File: src/rtl/light_bar_sequencer.sv
// light_bar_sequencer: synchronizes and debounces the pushbutton and mode
// switch, generates the periodic timer tick, and steps a four-pattern FSM
// either on button presses (manual) or after a fixed number of ticks (auto).
// Outputs are registered: one-hot pattern enables, BCD pattern index, tick.
module light_bar_sequencer #(
    parameter int DEBOUNCE_CYCLES = 500000,
    parameter int TICK_CYCLES     = 25000000,
    parameter int DWELL_TICKS     = 4
) (
    input  logic       clock,
    input  logic       reset_n,
    input  logic       switch,
    input  logic       iButton,
    output logic [0:3] enables,
    output logic [3:0] stateBCD,
    output logic       timer
);

    localparam int DB_W = (DEBOUNCE_CYCLES > 2) ? $clog2(DEBOUNCE_CYCLES) : 1;
    localparam int TK_W = (TICK_CYCLES > 2) ? $clog2(TICK_CYCLES) : 1;
    localparam int DW_W = $clog2(DWELL_TICKS + 1);

    localparam logic [DB_W-1:0] DB_LAST = DB_W'(DEBOUNCE_CYCLES - 1);
    localparam logic [TK_W-1:0] TK_LAST = TK_W'(TICK_CYCLES - 1);
    localparam logic [DW_W-1:0] DW_LAST = DW_W'(DWELL_TICKS - 1);

    localparam logic [1:0] P0 = 2'd0;
    localparam logic [1:0] P1 = 2'd1;
    localparam logic [1:0] P2 = 2'd2;
    localparam logic [1:0] P3 = 2'd3;

    // Handshake note: there is no valid/ready traffic here; the only
    // internal event is press_q, a one-cycle pulse consumed unconditionally
    // by the FSM on the edge that follows the debounced falling level.

    logic            btn_s1_q, btn_s2_q;
    logic            sw_s1_q, sw_s2_q;
    logic            db_q, db_d;
    logic [DB_W-1:0] db_cnt_q, db_cnt_d;
    logic            press_q, press_d;
    logic [TK_W-1:0] tick_cnt_q, tick_cnt_d;
    logic            timer_q, timer_d;
    logic [DW_W-1:0] dwell_q, dwell_d;
    logic [1:0]      state_q, state_d;
    logic [0:3]      enables_q, enables_d;
    logic [3:0]      bcd_q, bcd_d;
    logic            mode_change, auto_mode, expire, advance;

    // Two-flop synchronizers; the button idles high (released), switch low.
    always_ff @(posedge clock) begin
        if (!reset_n) begin
            btn_s1_q <= 1'b1;
            btn_s2_q <= 1'b1;
            sw_s1_q  <= 1'b0;
            sw_s2_q  <= 1'b0;
        end else begin
            btn_s1_q <= iButton;
            btn_s2_q <= btn_s1_q;
            sw_s1_q  <= switch;
            sw_s2_q  <= sw_s1_q;
        end
    end

    // Debounce: accept a new level after DEBOUNCE_CYCLES consecutive
    // differing samples; any agreeing sample restarts the count.
    always_comb begin
        db_d     = db_q;
        db_cnt_d = '0;
        if (btn_s2_q != db_q) begin
            if (db_cnt_q == DB_LAST) begin
                db_d     = btn_s2_q;
                db_cnt_d = '0;
            end else begin
                db_cnt_d = db_cnt_q + DB_W'(1);
            end
        end
        // Only a released-to-pressed transition is an event.
        press_d = db_q & ~db_d;
    end

    // Free-running prescaler; timer is high while the count sits at its top.
    always_comb begin
        if (tick_cnt_q == TK_LAST) tick_cnt_d = '0;
        else                       tick_cnt_d = tick_cnt_q + TK_W'(1);
        timer_d = (tick_cnt_d == TK_LAST);
    end

    // Pattern FSM and dwell counter. A press and a dwell expiry on the same
    // edge both request the same single advance.
    always_comb begin
        mode_change = sw_s1_q ^ sw_s2_q;
        auto_mode   = sw_s2_q;
        expire      = auto_mode & ~mode_change & timer_q & (dwell_q == DW_LAST);
        advance     = press_q | expire;

        state_d = state_q;
        if (advance) begin
            case (state_q)
                P0:      state_d = P1;
                P1:      state_d = P2;
                P2:      state_d = P3;
                default: state_d = P0;
            endcase
        end

        dwell_d = dwell_q;
        if (!auto_mode || mode_change || advance) dwell_d = '0;
        else if (timer_q)                         dwell_d = dwell_q + DW_W'(1);
    end

    // Output decode from the next state so outputs move on the same edge.
    always_comb begin
        enables_d = 4'b1000;
        case (state_d)
            P0:      enables_d = 4'b1000;
            P1:      enables_d = 4'b0100;
            P2:      enables_d = 4'b0010;
            default: enables_d = 4'b0001;
        endcase
        bcd_d = {2'b00, state_d};
    end

    // All remaining state: debouncer, prescaler, FSM, dwell and outputs.
    always_ff @(posedge clock) begin
        if (!reset_n) begin
            db_q       <= 1'b1;
            db_cnt_q   <= '0;
            press_q    <= 1'b0;
            tick_cnt_q <= '0;
            timer_q    <= 1'b0;
            dwell_q    <= '0;
            state_q    <= P0;
            enables_q  <= 4'b1000;
            bcd_q      <= 4'd0;
        end else begin
            db_q       <= db_d;
            db_cnt_q   <= db_cnt_d;
            press_q    <= press_d;
            tick_cnt_q <= tick_cnt_d;
            timer_q    <= timer_d;
            dwell_q    <= dwell_d;
            state_q    <= state_d;
            enables_q  <= enables_d;
            bcd_q      <= bcd_d;
        end
    end

    assign enables  = enables_q;
    assign stateBCD = bcd_q;
    assign timer    = timer_q;

endmodule

File: config.mk
export PLATFORM = ihp-sg13g2
export DESIGN_NAME = light_bar_sequencer
export DESIGN_NICKNAME = d
export VERILOG_FILES = /design/src/rtl/light_bar_sequencer.sv
export SDC_FILE = /design/constraint.sdc
export NUM_CORES = 1
export LEC_CHECK = 0
export BUFFER_PORTS_ARGS = -buffer_cell sg13g2_buf_2
export CAP_MARGIN = 20
export CORE_MARGIN = 20
export CORE_UTILIZATION = 30
export CTS_BUF_LIST = sg13g2_buf_4 sg13g2_buf_8 sg13g2_buf_16
export DETAILED_ROUTE_END_ITERATION = 10
export SYNTH_ARGS = -nofsm -noshare
export SYNTH_HDL_FRONTEND = slang
export SYNTH_SLANG_ARGS = --single-unit
File: constraint.sdc
create_clock -name clock -period 2.6 [get_ports clock]
set_input_delay 0.26 -clock clock [delete_from_list [all_inputs] [get_ports clock]]
set_output_delay 0.26 -clock clock [all_outputs]
set_load 0.02 [all_outputs]
==> out/metrics.csv <==
stage,metric,value,unit
route,Pre-antenna DRT Iters,4,
route,wl on Metal2,3810,um
final_layout,fin area,6480,um2
clocking,CTS tree,built,
timing,RSZ-0062 raised after global routing,false,
global_routing,initial antenna violation count,0,
place,gpl congestion,0.465,
global_routing,gr usage total,3.58,%
worst_setup_path,crit path max-delay cell type,nand4_1,
final_layout,area of the multi-input gates,2050,um2
logic_synthesis,Synth area leaders,"dfrbpq_1 57%, xor2_1 6.5%, xnor2_1 6.2%",
worst_setup_path,CP max stage delay,330,ps
worst_setup_path,startpoint types,flip-flop,
flow_run,MaxCap Viol Count,0,
die,Die Height,171,um
clocking,CTS buffer count,17,
power_and_ir_drop,sequential share of power,48.8,%
global_routing,first-pass GRT wire length,11500,um
logic_synthesis,XOR/XNOR Fraction of Synth Area,12.7,%
timing,max-fanout violation count,1,
timing,Slew HR,83.2,%
worst_setup_path,worst reg2reg path startpoint,tick_cnt_q[4],
worst_setup_path,Crit Path Max Fanout,7,
logic_synthesis,post-synth top area share,57.2,%
logic_synthesis,post-synthesis compound-gate area fraction,1.59,%
route,Starting DRT DRC Count,80,
die,site row count,33,
final_layout,Nets,377,
power_and_ir_drop,total power divided by cell area,396,nW/um2
worst_setup_path,critical path class,flip-flop to flip-flop,
final_layout,Layout area overhead,26.2,%
die,CORE AREA,16300,um2
logic_synthesis,"Top FF cell, synth",dfrbpq_1,
worst_setup_path,Setup crit end kind,flip-flop,
timing,Max Slew Vio Count,0,
clocking,post-CTS setup buffer count,0,
timing,Final Setup Violations,0,
logic_synthesis,count of cell types in the netlist,27,
route,antenna violation net count after detailed routing,0,
power_and_ir_drop,Logic pwr share,1.2,%
die,full die area,29200,um2
power_and_ir_drop,internal power,2.20,mW
timing,Final min period,1580,ps
route,Metal3 wire length,2890,um
worst_setup_path,cell breakdown of the critical path,nand4_1 -> nor4_2 -> nand4_1 -> mux2_1 -> and4_1,
power_and_ir_drop,power share of the clock group,50.0,%
die,die width,171,um
worst_setup_path,critical path required time,2950,ps
outcome,status,"finished, violations left",
final_layout,Fillers,1008,
global_routing,Metal2 Usage GRT,9.36,%
route,vias per inst,5.18,
logic_synthesis,largest family of logic cells by synthesized area,simple AND/OR/NAND/NOR gates,
worst_setup_path,"Top cell by count, worst path",nand4_1,
logic_synthesis,Avg Inst Size Synth,18.3,um2
place,input/output buffers,10,
timing,Least-Margin Pin Slew,421,ps
power_and_ir_drop,switching share of power,14.1,%
logic_synthesis,post-synth top area cell,dfrbpq_1,
final_layout,register area,2940,um2
logic_synthesis,Simple-Gate Fraction of Synth Area,25.3,%
clocking,Root Buffer,buf_4,
timing,Final Hold Fails,0,
route,DR DRC count,0,
power_and_ir_drop,switching pwr,362,uW
power_and_ir_drop,Lkg Pwr,646,nW
logic_synthesis,Yosys reg bits,60,
hold_path,Hold Crit Start,stateBCD[1],
die,TAP cells,0,
global_routing,grt ovf,0,
logic_synthesis,cell with the most instances after synthesis,dfrbpq_1,
timing,clk_skew,12.6,ps
outcome,failing checks,fanout limit,
route,routed len/inst,18.1,um
die,initial core utilization,31.5,%
global_routing,largest net degree at the start of global routing,17,
global_routing,Metal4 GRT Util,0,%
worst_setup_path,Worst Setup SP,tick_cnt_q[4],
logic_synthesis,list of most frequent post-synthesis cells,"60 x dfrbpq_1, 39 x nor2_1, 23 x xor2_1, 22 x xnor2_1, 21 x nand2_1",
clocking,"Reg clk slew, reported paths",30,ps
power_and_ir_drop,maximum VDD drop,2.53,mV
final_layout,share of cells above drive strength 1,7.47,%
logic_synthesis,synthesized cell area,5140,um2
logic_synthesis,Mapped Cells,281,
worst_setup_path,CP arrival,1930,ps
timing,post-route clock period utilization,60.7,%
logic_synthesis,"Seq/Total Area, Yosys",57.2,%
place,DP Wirelength,4970,um
clocking,Clock Sink Count,60,
die,I/O pins,13,
route,WL Metal4,96,um
timing,FMAX,0.633,GHz
clocking,CTS H-tree depth,4,
place,dpl cell area,5660,um2
logic_synthesis,YS warnings,1,
final_layout,antenna diode count,0,
clocking,CTS Buffer Depth,2,
route,final WL,6800,um
route,Via Count,1943,
logic_synthesis,fraction of synthesized area in multiplexers,0.353,%
clocking,"Clk Latency, worst-skew pair",460,ps
timing,Final TNS setup,0,ps
global_routing,Metal3 usage,5.41,%
hold_path,min-delay worst type,flip-flop to flip-flop,
global_routing,vias in the first global route,2052,
global_routing,Most Crowded Layer GR,Metal2,
-- cells in the final DEF (no fill, tap or decap), types with 3 or more instances in the layout --
| cell type | n |
|---|---|
| dfrbpq_1 | 60 |
| tiehi | 60 |
| nor2_1 | 39 |
| xor2_1 | 23 |
| xnor2_1 | 22 |
| nand2_1 | 21 |
| and2_1 | 18 |
| nand3_1 | 16 |
| inv_1 | 16 |
| buf_16 | 16 |
| nand4_1 | 13 |
| buf_2 | 10 |
| buf_1 | 8 |
| nor3_1 | 7 |
| and4_1 | 6 |
| nor4_1 | 6 |
| nor2b_1 | 6 |
| nand2b_1 | 4 |
| dlygate4sd3_1 | 4 |
| a21oi_1 | 3 |
| o21ai_1 | 3 |
| nand3b_1 | 3 |
-- path summary, 6_finish.rpt --
path                                    to  slack (ps)  depth (start not counted)
worst max-delay path                 timer        1020                          5
worst min-delay path            enables[1]         260                          1
worst max register to register       timer        1020                          5
worst min register to register  enables[1]         260                          1
-- cell families (layout without fill, tap and decap cells) --
group	Yosys count	after routing
compound gates	8	8
xor+xnor	45	45
buf+inv	21	55
flops	60	60
mux	1	1
other cells	2	62
simple gates	144	144
-- cell type report --
type	count	share of cell area (%)
clock buffers	17	11.4
inverters	12	1.01
tie cells	62	6.94
clock inverters	4	0.336
multi-input cells	198	31.7
flip-flops and latches	60	45.3
repair buffers	22	3.30
-- critical path, delay by kind of cell, from the launching register on --
kind / cells / cell delay (ps)
DFF: 1 / 210
muxes: 1 / 200
and+or+nand+nor: 4 / 1070
-- stage by stage --
stage	hold slack, ps	power (mW)	instances	setup slack [ps]	util [%]
final	264	2.57	375	1020	39.8
after global routing	283	2.64	375	900	39.8
after CTS	265	2.59	375	987	39.8
after detailed placement	254	1.29	350	985	34.7
after global placement	260	1.29	350	1080	34.7
after floorplan	253	1.29	341	1260	-
-- power by group through the flow --
stage | Combinational [mW] | Clock, mW | Sequential (mW)
6_report | 0.0313 | 1.28 | 1.25
5_1_grt | 0.0364 | 1.35 | 1.25
4_1_cts | 0.0304 | 1.30 | 1.25
3_5_place_dp | 0.0266 | 0 | 1.27
3_3_place_gp | 0.0263 | 0 | 1.27
2_1_floorplan | 0.0218 | 0 | 1.26
-- routing by layer --
metal	up-vias	part of all wire [%]
Metal5	-	0
Metal4	0	1.4
Metal3	21	43
Metal2	820	56
Metal1	1102	-
-- what timing repair did --
| action | in CTS | in global routing |
|---|---|---|
| hold buffers | 4 | 0 |
| endpoints found under the hold margin | 3 | 0 |
| gates resized for setup | 0 | 0 |
-- state kept, by name, indices dropped and copies added (netlist names) --
name        count
auto_mode       1
btn_s1_q        1
btn_s2_q        1
db_cnt_q       19
db_q            1
dwell_q         3
enables         4
press_q         1
stateBCD        2
sw_s1_q         1
tick_cnt_q     25
timer           1
Power figures use the tool's default switching activity.
